## src/rtl/mo_mul_pipe.sv

```systemverilog
// Flow-controlled pipelined Montgomery multiplier: out_result = a*b*2^-WIDTH mod Q, tag carried alongside.
// Define MO_MUL_FULL_REDUCE_EN for an extra conditional-subtract stage (full range for any a < 2^WIDTH).
module mo_mul_pipe #(
  parameter int WIDTH      = 12,
  parameter int Q          = 3329,
  parameter int Q_M        = 8,
  parameter int Q_K        = 13,
  parameter int STAGE_BITS = 1,
  parameter int TAG_W      = 8
) (
  input  logic             clk,
  input  logic             rst,
  input  logic             in_valid,
  output logic             in_ready,
  input  logic [WIDTH-1:0] in_a,
  input  logic [WIDTH-1:0] in_b,
  input  logic [TAG_W-1:0] in_tag,
  output logic             out_valid,
  input  logic             out_ready,
  output logic [WIDTH-1:0] out_result,
  output logic [TAG_W-1:0] out_tag
);
  localparam int NSTG = WIDTH / STAGE_BITS;
  localparam int DW   = WIDTH + 1;
  localparam int TW   = WIDTH + 2;
  localparam logic [TW-1:0]    QM1 = TW'(Q_K) << Q_M;
  localparam logic [WIDTH-1:0] Q_W = WIDTH'(Q);

  // On odd t, subtracting Q-1 then dropping the low bit equals (t - Q) / 2.
  function automatic logic [DW-1:0] red_step(input logic [DW-1:0] d,
                                             input logic [WIDTH-1:0] a,
                                             input logic bk);
    logic [TW-1:0] t;
    t = {d[DW-1], d} + (bk ? {2'b00, a} : '0);
    if (t[0]) t = t - QM1;
    return t[DW:1];
  endfunction

  logic [NSTG-1:0]  v_q, v_d;
  logic [DW-1:0]    d_q [NSTG];
  logic [DW-1:0]    d_d [NSTG];
  logic [WIDTH-1:0] a_q [NSTG];
  logic [WIDTH-1:0] a_d [NSTG];
  logic [WIDTH-1:0] b_q [NSTG];
  logic [WIDTH-1:0] b_d [NSTG];
  logic [TAG_W-1:0] t_q [NSTG];
  logic [TAG_W-1:0] t_d [NSTG];

  logic             s_v;
  logic [DW-1:0]    s_d;
  logic [WIDTH-1:0] s_a, s_b;
  logic [TAG_W-1:0] s_t;

  logic             stall;
  logic             out_valid_q;
  logic [WIDTH-1:0] out_result_q;
  logic [TAG_W-1:0] out_tag_q;

  logic [WIDTH-1:0] corr_res;
  logic             fin_valid;
  logic [WIDTH-1:0] fin_res;
  logic [TAG_W-1:0] fin_tag;

  assign stall    = out_valid_q & ~out_ready;
  assign in_ready = ~stall;

  // b is shifted right as it travels, so every stage consumes its low bits.
  always_comb begin
    s_v = in_valid;
    s_d = '0;
    s_a = in_a;
    s_b = in_b;
    s_t = in_tag;
    for (int i = 0; i < NSTG; i++) begin
      for (int j = 0; j < STAGE_BITS; j++) begin
        s_d = red_step(s_d, s_a, s_b[0]);
        s_b = s_b >> 1;
      end
      v_d[i] = s_v;
      d_d[i] = s_d;
      a_d[i] = s_a;
      b_d[i] = s_b;
      t_d[i] = s_t;
      s_v = v_q[i];
      s_d = d_q[i];
      s_a = a_q[i];
      s_b = b_q[i];
      s_t = t_q[i];
    end
  end

  assign corr_res = d_q[NSTG-1][WIDTH-1:0] + (d_q[NSTG-1][DW-1] ? Q_W : '0);

`ifdef MO_MUL_FULL_REDUCE_EN
  logic             c_valid_q;
  logic [WIDTH-1:0] c_res_q;
  logic [TAG_W-1:0] c_tag_q;

  always_ff @(posedge clk) begin
    if (rst) begin
      c_valid_q <= 1'b0;
      c_res_q   <= '0;
      c_tag_q   <= '0;
    end else if (!stall) begin
      c_valid_q <= v_q[NSTG-1];
      c_res_q   <= corr_res;
      c_tag_q   <= t_q[NSTG-1];
    end
  end

  assign fin_valid = c_valid_q;
  assign fin_res   = (c_res_q >= Q_W) ? c_res_q - Q_W : c_res_q;
  assign fin_tag   = c_tag_q;
`else
  assign fin_valid = v_q[NSTG-1];
  assign fin_res   = corr_res;
  assign fin_tag   = t_q[NSTG-1];
`endif

  always_ff @(posedge clk) begin
    if (rst) begin
      v_q          <= '0;
      out_valid_q  <= 1'b0;
      out_result_q <= '0;
      out_tag_q    <= '0;
      for (int i = 0; i < NSTG; i++) begin
        d_q[i] <= '0;
        a_q[i] <= '0;
        b_q[i] <= '0;
        t_q[i] <= '0;
      end
    end else if (!stall) begin
      v_q          <= v_d;
      out_valid_q  <= fin_valid;
      out_result_q <= fin_res;
      out_tag_q    <= fin_tag;
      for (int i = 0; i < NSTG; i++) begin
        d_q[i] <= d_d[i];
        a_q[i] <= a_d[i];
        b_q[i] <= b_d[i];
        t_q[i] <= t_d[i];
      end
    end
  end

  assign out_valid  = out_valid_q;
  assign out_result = out_result_q;
  assign out_tag    = out_tag_q;
endmodule
```

## config.mk

```make
export PLATFORM = ihp-sg13g2
export DESIGN_NAME = mo_mul_pipe
export DESIGN_NICKNAME = d
export VERILOG_FILES = /design/src/rtl/mo_mul_pipe.sv
export SDC_FILE = /design/constraint.sdc
export NUM_CORES = 1
export LEC_CHECK = 0
export ABC_AREA = 1
export BUFFER_PORTS_ARGS = -buffer_cell sg13g2_buf_2
export CAP_MARGIN = 20
export CORE_ASPECT_RATIO = 1.4
export CORE_MARGIN = 25
export CORE_UTILIZATION = 67
export CTS_BUF_LIST = sg13g2_buf_16
export DETAILED_ROUTE_END_ITERATION = 8
export PLACE_DENSITY = 0.95
export SETUP_SLACK_MARGIN = 0.02
export SLEW_MARGIN = 25
export SYNTH_ARGS = -nofsm -noshare
export SYNTH_HDL_FRONTEND = slang
export SYNTH_SLANG_ARGS = --single-unit
```

## constraint.sdc

```tcl
create_clock -name clk -period 2.8 [get_ports clk]
set_input_delay 0.28 -clock clk [delete_from_list [all_inputs] [get_ports clk]]
set_output_delay 0.28 -clock clk [all_outputs]
set_load 0.05 [all_outputs]
```

==> results by group, run 1 <==
Clocking
  • CTS sink count: 482
  • Max Buffers Root-to-Sink: 3
  • Clock Latency Late Sink: 320 ps
  • CTS tree: built
  • Post-CTS sizing: 0
  • Setup bufs post-CTS: 0
  • Clock slew at reported path FFs: 20 ps
  • H-tree lvl count: 4
  • Clk root buf: buf_16
  • Hold bufs inserted after CTS: 0
  • CTS buffer count: 78

Power
  • Power per Cell Area: 307.4 nW/um2
  • Leakage: 1216 nW
  • VDD IR max: 9.632 mV

STA
  • Pins over their fanout limit: 1
  • Final setup violation count: 0
  • Clk_skew: 12.48 ps
  • Hold Fails Final Rpt: 0
  • Setup TNS: 0 ps
  • Worst Tran Pin Value: 358.7 ps
  • RSZ-0062 raised after global routing: false
  • Final Slew Violations: 0
  • Final critical-path share of the clock period: 89.55%
  • Headroom to the max-slew limit: 85.69%
  • Final Critical Period: 2508 ps
  • Fmax: 398.8 MHz

Worst setup path
  • CP required: 2980 ps
  • Crit-path cells: buf_1 > inv_1 > nor3_1 > inv_1 > nand3_1 > nand3_1 > nand3_1 > nand3_1 > nand3_1 > nand3_1 > nand2b_1 > xnor2_1 > nor2b_1 > nor2_1 > nand2_1 > xor2_1 > o21ai_1
  • Critical Path AT: 2680 ps
  • Top Family by Delay on Critical Path: simple AND/OR/NAND/NOR gates
  • Slowest cell on crit path: dfrbpq_1
  • Startpoint type of the worst setup path: flop
  • CP dominant cell by count: nand3_1
  • Crit-path max FO: 8
  • Crit path kind: flop to flop
  • Slowest cell delay on critical path: 280 ps
  • WP buf/inv: 3
  • CP endpoint kind: flop

Global routing
  • GRT overflow: 0
  • Largest net degree at the start of global routing: 17
  • Antenna violations before repair: 0
  • Vias in the first global route: 21,012
  • First-pass GRT wire length: 140.0 mm
  • Tot GR Track Use: 11.96%

Hold path
  • Hold crit path type: primary input to flop

Finish
  • Final cell count without fillers: 3,775
  • Nets: 3,809
  • Layout cell share with drive strength beyond 1: 6.278%
  • Area Growth Syn to Fin: 17.32%
  • ANT cells: 0

Yosys
  • Synth Cell Area: 45,180 um2
  • Yosys top cell area share: 52.27%
  • Cell taking the most area after synthesis: dfrbpq_1
  • Syn Area/Cell: 14.51 um2
  • Synth cell types: 30
  • Sequential area share after synthesis: 52.27%
  • Seq cells post-synth: 482
  • Gate Count Post-Synth: 3,113
  • Ranking of synthesized cells by area: dfrbpq_1, nand2_1, o21ai_1
  • Yosys warnings: 1

Floorplan
  • Die area: 96,270 um2
  • Die height: 357.3 um
  • Initial core utilization: 68.26%
  • Core box area: 66,190 um2
  • Chip width: 269.5 um
  • Well Taps: 0
  • I/O pin count: 58
  • FP Rows: 80

Route
  • DRT Metal2 WL: 50.64 mm
  • Metal4 WL: 9.416 mm
  • Metal3 wire length: 28.07 mm
  • Total Wirelength: 88.17 mm
  • Post-route DRC: 0
  • DRT iter0 DRCs: 1,736
  • Vias per Instance: 5.971
  • Post-DRT Antenna Nets: 0
  • Wirelength per Cell: 23.36 um
  • DR vias: 22,539
  • Drt pass-1 iters: 5

Place
  • Final GP Congestion: 0.4938
  • Input/output buffers: 57
  • Cells after DPL: 3,693
  • Final HPWL DP: 61.08 mm

Status
  • Failing checks: fanout limit
  • Outcome: finished with violations

Flow run
  • Total of max-cap violations: 0
[placed cells by master, fill, tap and decap left out, types with 82 or more instances in the layout]
cell,n
nand3_1,176
dfrbpq_1,482
nand2_1,717
buf_1,181
inv_1,420
nor2_1,106
tiehi,482
buf_16,82
a21oi_1,168
o21ai_1,541
[cell families (layout without fill, tap and decap cells)]
group	Yosys count	count (layout)	synth area share, %
DFF	482	482	52.27
AOI/OAI and AO/OA	726	726	14.73
buffers and inverters	569	750	7.972
xor gates and xnor gates	79	79	2.538
other	1	482	0.01606
and+or+nand+nor	1256	1256	22.47
[Yosys cell counts]
master,n
nand2_1,717
o21ai_1,541
dfrbpq_1,482
inv_1,420
nand3_1,176
a21oi_1,168
buf_1,122
nor2_1,106
nand2_2,61
nor2b_1,58
xnor2_1,56
nor3_1,55
nand2b_1,33
xor2_1,23
nand3b_1,13
a21o_1,10
buf_2,10
buf_8,10
and2_1,9
nor2_2,8
nor2b_2,8
a21oi_2,6
and3_1,6
nand2b_2,5
inv_2,4
buf_4,2
a22oi_1,1
buf_16,1
nand4_1,1
tiehi,1
[path summary, 6_finish.rpt]
check / startpoint / to / slack, ps / depth (start not counted)
max: b_q[0][0] / d_q[0][23] / 290 / 17
min: rst / out_valid / 110 / 2
max reg2reg: b_q[0][0] / d_q[0][23] / 290 / 17
min reg2reg: t_q[7][5] / t_q[8][5] / 280 / 2
[sequential cells by signal (all words and copies together), names as in the netlist]
register,cells
out_result,12
t_q,96
out_valid,1
a_q,132
b_q,66
out_tag,8
d_q,155
v_q,12
[worst register-to-register path, stage delays in order, from the launching register on]
cell and delay (ps):
dfrbpq_1 280, buf_1 230, inv_1 210, nor3_1 210, inv_1 60, nand3_1 60
nand3_1 150, nand3_1 90, nand3_1 130, nand3_1 80, nand3_1 110, nand2b_1 80
xnor2_1 130, nor2b_1 80, nor2_1 120, nand2_1 100, xor2_1 130, o21ai_1 110
[cell type report]
type | instances | area, um2
sequential | 482 | 23610
multi-input combinational | 2061 | 17960
fill | 2343 | 13190
clock buffer | 82 | 3720
tie | 482 | 3498
inverter | 424 | 2315
timing repair buffer | 244 | 1900
[where the power goes]
| part | internal [mW] | switching [mW] |
|---|---|---|
| combinational | 0.117 | 0.323 |
| clock | 4.25 | 2.08 |
| sequential | 9.47 | 0.0515 |
[metrics by stage]
| step | hold WS (ps) | instance area, um2 | util [%] | setup WS (ps) | power [mW] |
|---|---|---|---|---|---|
| 6_report | 110.2 | 53000 | 80.08 | 292.5 | 16.29 |
| 5_1_grt | 52.08 | 53000 | 80.08 | 108.6 | 16.61 |
| 4_1_cts | 44.84 | 53000 | 80.08 | 351.2 | 16.29 |
| 3_5_place_dp | 278.4 | 49280 | 74.46 | 524.4 | 9.988 |
| 3_3_place_gp | 272.7 | 49280 | 74.46 | 640.3 | 9.972 |
| 2_1_floorplan | 267.4 | 48670 | - | 958.6 | 9.876 |
[per-layer routing]
| metal | track usage (%) | part of all wire [%] | vias up |
|---|---|---|---|
| Metal5 | 0 | 0.045 | - |
| Metal4 | 1.645 | 11 | 6 |
| Metal3 | 13.21 | 32 | 1326 |
| Metal2 | 35.60 | 57 | 10015 |
| Metal1 | - | - | 11192 |
(Power assumes the default switching activity.)
==> run 2, diff against run 1 <==
--- a/config.mk
+++ b/config.mk
@@ -10,10 +10,10 @@
 export CAP_MARGIN = 20
 export CORE_ASPECT_RATIO = 1.4
 export CORE_MARGIN = 25
-export CORE_UTILIZATION = 67
+export CORE_UTILIZATION = 35
 export CTS_BUF_LIST = sg13g2_buf_16
 export DETAILED_ROUTE_END_ITERATION = 8
-export PLACE_DENSITY = 0.95
+export PLACE_DENSITY = 0.62
 export SETUP_SLACK_MARGIN = 0.02
 export SLEW_MARGIN = 25
 export SYNTH_ARGS = -nofsm -noshare
==> run 2 against run 1 <==
Sequential cell count is the same. Critical path depth grew 7. Non-clock buffer count grew 1. Global-route usage shrank 6.0 points. Via count shrank 12%. Die area grew 75%. Clock power is essentially flat. Largest cell class unchanged. The flow still finishes with violations (fanout limit). Count of clock-buffer cells in the layout is the same. Routed wire length shrank 13%.
==> results by group, run 2 (synthesis results as in run 1) <==
Floorplan
  • Die area: 168,000 um2
  • Core box area: 128,200 um2
  • Die height: 475.1 um
  • Initial core utilization: 35.23%
  • FP Rows: 112
  • Chip width: 353.6 um
  • Well Taps: 0
  • I/O pin count: 58

Global routing
  • First-pass GRT wire length: 123.1 mm
  • Antenna violations before repair: 0
  • Vias in the first global route: 19,624
  • Tot GR Track Use: 6.000%
  • Largest net degree at the start of global routing: 17
  • GRT overflow: 0

Clocking
  • Post-CTS sizing: 0
  • Clock Latency Late Sink: 330 ps
  • Hold bufs inserted after CTS: 0
  • Max Buffers Root-to-Sink: 3
  • Clk root buf: buf_16
  • CTS tree: built
  • CTS buffer count: 78
  • Clock slew at reported path FFs: 20 ps
  • Setup bufs post-CTS: 0
  • CTS sink count: 482
  • H-tree lvl count: 4

Worst setup path
  • Top Family by Delay on Critical Path: simple AND/OR/NAND/NOR gates
  • WP buf/inv: 1
  • CP dominant cell by count: nand2_1
  • CP required: 3020 ps
  • Slowest cell delay on critical path: 210 ps
  • Register-to-register setup slack: 510 ps
  • Worst reg2reg path depth: 24
  • Worst R2R End: d_q[0][37]
  • Crit-path cells: buf_1 > nand2_1 > nor2_2 > nand2_1 > nand2_1 > nand2_1 > nand2_1 > nand2_2 > nand3_1 > nand3_1 > nand2b_2 > nand2_1 > nand2_1 > nand3_1 > nand2_1 > nand2_1 > nand2_1 > nand2_1 > xor2_1 > nand2_1 > nand2_1 > nand2_1 > nand3_1 > nand2_1
  • Crit path kind: flop to flop
  • Critical Path AT: 2500 ps
  • Slowest cell on crit path: dfrbpq_1
  • CP endpoint kind: flop
  • Crit-path max FO: 8
  • Startpoint type of the worst setup path: flop
  • R2R Path Start: b_q[1][0]

STA
  • Hold Fails Final Rpt: 0
  • Final critical-path share of the clock period: 81.74%
  • Final Critical Period: 2289 ps
  • Clk_skew: 14.87 ps
  • Pins over their fanout limit: 1
  • Final Slew Violations: 0
  • Final setup violation count: 0
  • Setup TNS: 0 ps
  • Headroom to the max-slew limit: 78.37%
  • RSZ-0062 raised after global routing: false
  • Worst Tran Pin Value: 542.3 ps
  • Fmax: 436.9 MHz

Flow run
  • Total of max-cap violations: 0

Hold path
  • Worst Hold End: out_valid
  • Hold_sp: rst
  • Hold path depth: 2
  • Hold crit path type: primary input to flop

Route
  • Vias per Instance: 5.235
  • Wirelength per Cell: 20.26 um
  • Post-route DRC: 0
  • Post-DRT Antenna Nets: 0
  • Total Wirelength: 76.51 mm
  • DRT iter0 DRCs: 855
  • Drt pass-1 iters: 5
  • DR vias: 19,767

Status
  • Outcome: finished with violations
  • Failing checks: fanout limit

Finish
  • Final instance area: 53,030 um2
  • Commonest non-fill, non-tap cell in the layout: nand2_1
  • Nets: 3,810
  • ANT cells: 0
  • Register bank with the most flops: d_q
  • Most frequent cells in the layout: nand2_1, o21ai_1, dfrbpq_1, tiehi, inv_1
  • Max FFs per register: 155
  • Area Growth Syn to Fin: 17.37%
  • Layout cell share with drive strength beyond 1: 6.515%
  • Largest registers: d_q: 155 flops, a_q: 132 flops, t_q: 96 flops

Place
  • Final HPWL DP: 60.13 mm
  • Dpl cell area: 49,310 um2
  • Input/output buffers: 57
  • Final GP Congestion: 0.4698

Power
  • Leakage: 4914 nW
  • Power, Total: 16.28 mW
  • Power per Cell Area: 307.0 nW/um2
  • VDD IR max: 5.687 mV
run 2: changes by cell type in the layout (fill, tap and decap cells not counted), sizes merged:
cell,previous run,this run
buf,326,327
run 2: power by group:
part	internal (mW)	total, mW	switching (mW)
clock network	4.25	6.35	2.09
registers	9.47	9.51	0.0445
logic	0.120	0.415	0.295
run 2: worst max path at each step:
stage,to,cells after the start,slack [ps],startpoint
floorplan,d_q[2][11],22,960,b_q[7][0]
global placement,d_q[0][37],24,570,b_q[1][0]
detailed placement,d_q[0][37],24,500,b_q[1][0]
CTS,d_q[1][50],24,520,b_q[6][0]
global route,d_q[1][50],24,170,b_q[6][0]
finish,d_q[0][37],24,510,b_q[1][0]
run 2: area by class of cell:
| class | instances | area, um2 |
|---|---|---|
| tie | 482 | 3498 |
| inverter | 424 | 2315 |
| sequential | 482 | 23610 |
| multi-input combinational | 2061 | 17960 |
| clock buffer | 82 | 3720 |
| fill | 8045 | 75200 |
| timing repair buffer | 245 | 1925 |
run 2: layer usage:
| metal | global-route usage [%] | part of all wire, % | wire length (um) | vias up |
|---|---|---|---|---|
| Metal5 | 0 | 0 | 0 | - |
| Metal4 | 0.03519 | 2.1 | 1615 | 0 |
| Metal3 | 7.949 | 36 | 27170 | 262 |
| Metal2 | 16.99 | 62 | 47730 | 8317 |
| Metal1 | - | - | - | 11188 |
run 2: worst reg2reg max path, stage by stage (launching register included):
cell	delay (ps)
dfrbpq_1	210
buf_1	200
nand2_1	140
nor2_2	90
nand2_1	60
nand2_1	60
nand2_1	70
nand2_1	80
nand2_2	70
nand3_1	60
nand3_1	100
nand2b_2	60
nand2_1	60
nand2_1	50
nand3_1	150
nand2_1	90
nand2_1	70
nand2_1	40
nand2_1	70
xor2_1	150
nand2_1	70
nand2_1	60
nand2_1	70
nand3_1	50
nand2_1	40
run 2: metrics by stage:
stage / utilization [%] / hold WS, ps / instances / setup slack [ps]
after CTS: 41.35 / 37.25 / 3776 / 520.6
after detailed placement: 38.45 / 278.6 / 3694 / 497.0
after global placement: 38.45 / 272.8 / 3694 / 568.5
after global routing: 41.35 / 30.12 / 3776 / 171.9
final: 41.35 / 80.89 / 3776 / 511.3
after floorplan: - / 267.4 / 3594 / 958.6
==> run 3, diff against run 2 <==
==> constraint.sdc (replaced) <==
create_clock -name clk -period 2.2 [get_ports clk]
set_input_delay 0.22 -clock clk [delete_from_list [all_inputs] [get_ports clk]]
set_output_delay 0.22 -clock clk [all_outputs]
set_load 0.05 [all_outputs]
==> run 3 against run 2 <==
The flow finishes with violations (fanout limit, setup timing). Via count up 2.1%. First-iteration DRC count grew 7.7%. Cell count grew 3.2%. Final area increased by 2.3%. Hold slack got worse by 16 ps. Power grew 27%. Count of clock-buffer cells in the layout unchanged. Largest cell class unchanged. Clock skew grew 7.5 ps. Global-route usage hardly changed. Fmax increased by 1.0%. Critical path depth up 2. Worst setup slack got worse by 580 ps.
==> results by group, run 3 (synthesis results as in run 1) <==
Place
  • Final GP Congestion: 0.4718
  • Final HPWL DP: 60.89 mm
  • Cells after DPL: 3,725
  • Place WS: 69.26 ps
  • Input/output buffers: 57
  • Dpl cell area: 49,610 um2

Floorplan
  • Chip width: 353.6 um
  • Die area: 168,000 um2
  • I/O pin count: 58
  • Well Taps: 0
  • Core box area: 128,200 um2
  • Die height: 475.1 um
  • FP Rows: 112
  • Initial core utilization: 35.23%

Route
  • DRT Metal2 WL: 48.85 mm
  • Post-route DRC: 0
  • Top sig layer: Metal4
  • DR vias: 20,183
  • DRT iter0 DRCs: 921
  • Vias per Instance: 5.178
  • Metal3 wire length: 27.94 mm
  • Drt pass-1 iters: 4
  • Metal4 WL: 2.084 mm
  • Wirelength per Cell: 20.24 um
  • Post-DRT Antenna Nets: 0
  • Total Wirelength: 78.88 mm

Finish
  • Area Growth Syn to Fin: 20.07%
  • Commonest non-fill, non-tap cell in the layout: nand2_1
  • Register bank with the most flops: d_q
  • Final instance area: 54,250 um2
  • Most frequent cells in the layout: nand2_1, o21ai_1, tiehi
  • ANT cells: 0
  • Final cell count without fillers: 3,898
  • Nets: 3,932
  • Layout cell share with drive strength beyond 1: 7.594%
  • Max FFs per register: 155
  • Fin util: 42.30%
  • Largest registers: d_q: 155 flops, a_q: 132 flops, t_q: 96 flops

STA
  • Clk_skew: 22.37 ps
  • RSZ-0062 raised after global routing: true
  • Setup TNS: -65.01 ps
  • Final setup violation count: 1
  • Setup ws final: -65.01 ps
  • Headroom to the max-slew limit: 83.26%
  • Worst Tran Pin Value: 419.6 ps
  • Final Critical Period: 2265 ps
  • Hold Fails Final Rpt: 0
  • Pins over their fanout limit: 1
  • Fmax: 441.5 MHz
  • Final critical-path share of the clock period: 103.0%
  • Final Slew Violations: 0

Global routing
  • Largest net degree at the start of global routing: 17
  • Vias in the first global route: 19,397
  • GRT overflow: 0
  • First-pass GRT wire length: 123.0 mm
  • Tot GR Track Use: 6.024%
  • Antenna violations before repair: 0

Hold path
  • Hold crit path type: primary input to flop

Clocking
  • Clock slew at reported path FFs: 20 ps
  • Clk root buf: buf_16
  • CTS sink count: 482
  • H-tree lvl count: 4
  • Max Buffers Root-to-Sink: 3
  • CTS tree: built
  • CTS buffer count: 78
  • Clock Latency Late Sink: 340 ps

Status
  • Failing checks: fanout limit, setup timing
  • Outcome: finished with violations

Worst setup path
  • Crit path kind: flop to flop
  • CP endpoint kind: flop
  • Startpoint type of the worst setup path: flop
  • Critical Path AT: 2460 ps
  • CP required: 2400 ps
  • Crit-path max FO: 3

Power
  • Leakage: 4853 nW
  • VDD IR max: 10.84 mV
  • Power per Cell Area: 382.0 nW/um2

Flow run
  • Total of max-cap violations: 0
[run 3: changes by cell type in the layout (fill, tap and decap cells not counted), moves of 3 or more]
cell | previous run | this run
buf_1 | 173 | 268
buf_2 | 69 | 73
buf_4 | 3 | 11
dfrbpq_1 | 482 | 473
dfrbpq_2 | 0 | 9
dlygate4sd3_1 | 0 | 13
nand2_1 | 717 | 700
nand2_2 | 61 | 78
nor2_1 | 106 | 103
nor2_2 | 8 | 11
nor2b_1 | 58 | 54
nor2b_2 | 8 | 12
[run 3: critical path, cell delays in order, from the launching register on]
cell and delay [ps]:
dfrbpq_1 210, nand2_2 60, xnor2_1 130, buf_1 100
buf_1 60, buf_1 70, buf_1 70, buf_1 70
buf_1 70, buf_1 70, buf_1 80, buf_1 70
buf_1 60, buf_1 60, buf_1 70, buf_1 70
buf_1 60, buf_1 70, buf_1 60, buf_1 80
buf_1 80, buf_1 70, buf_1 80, buf_1 90
buf_1 90, o21ai_1 90, o21ai_1 50
[run 3: power breakdown]
group	internal, mW	switching (mW)
sequential	12.1	0.0554
clock	5.41	2.64
combinational	0.172	0.384
total	17.6	3.08
[run 3: repair_timing]
action | CTS | global route
gates resized for setup | 0 | 42
endpoints found under the hold margin | 1 | 12
setup endpoints to repair | 0 | 36
hold buffers | 1 | 12
setup buffers | 0 | 78
[run 3: metrics by stage]
stage / total power, mW / hold WS, ps
final: 20.72 / 65.33
after detailed placement: 12.73 / 278.3
after global placement: 12.72 / 273.7
after floorplan: 12.57 / 267.4
after CTS: 20.82 / 1.927
after global routing: 21.27 / 3.343
[run 3: worst paths after layout]
path                                start         end  slack [ps]  depth (start not counted)
worst min-delay path             in_b[11]  b_q[0][10]          70                          3
worst min register to register  b_q[2][3]   b_q[3][2]         280                          2
worst max-delay path            a_q[8][1]  d_q[2][13]         -70                         26
worst max register to register  a_q[8][1]  d_q[2][13]         -70                         26
[run 3: final cells by class]
class,count,area (um2)
Timing Repair Buffer,367,3026
Sequential cell,482,23630
Inverter,424,2317
Fill cell,7989,73980
Tie cell,482,3498
Multi-Input combinational cell,2061,18060
Clock buffer,82,3720
[run 3: metal layers]
metal   global-route usage [%]  vias up
Metal1                       -    11449
Metal5                       0        -
Metal4                 0.02765        0
Metal2                   17.11     8446
Metal3                   7.947      288
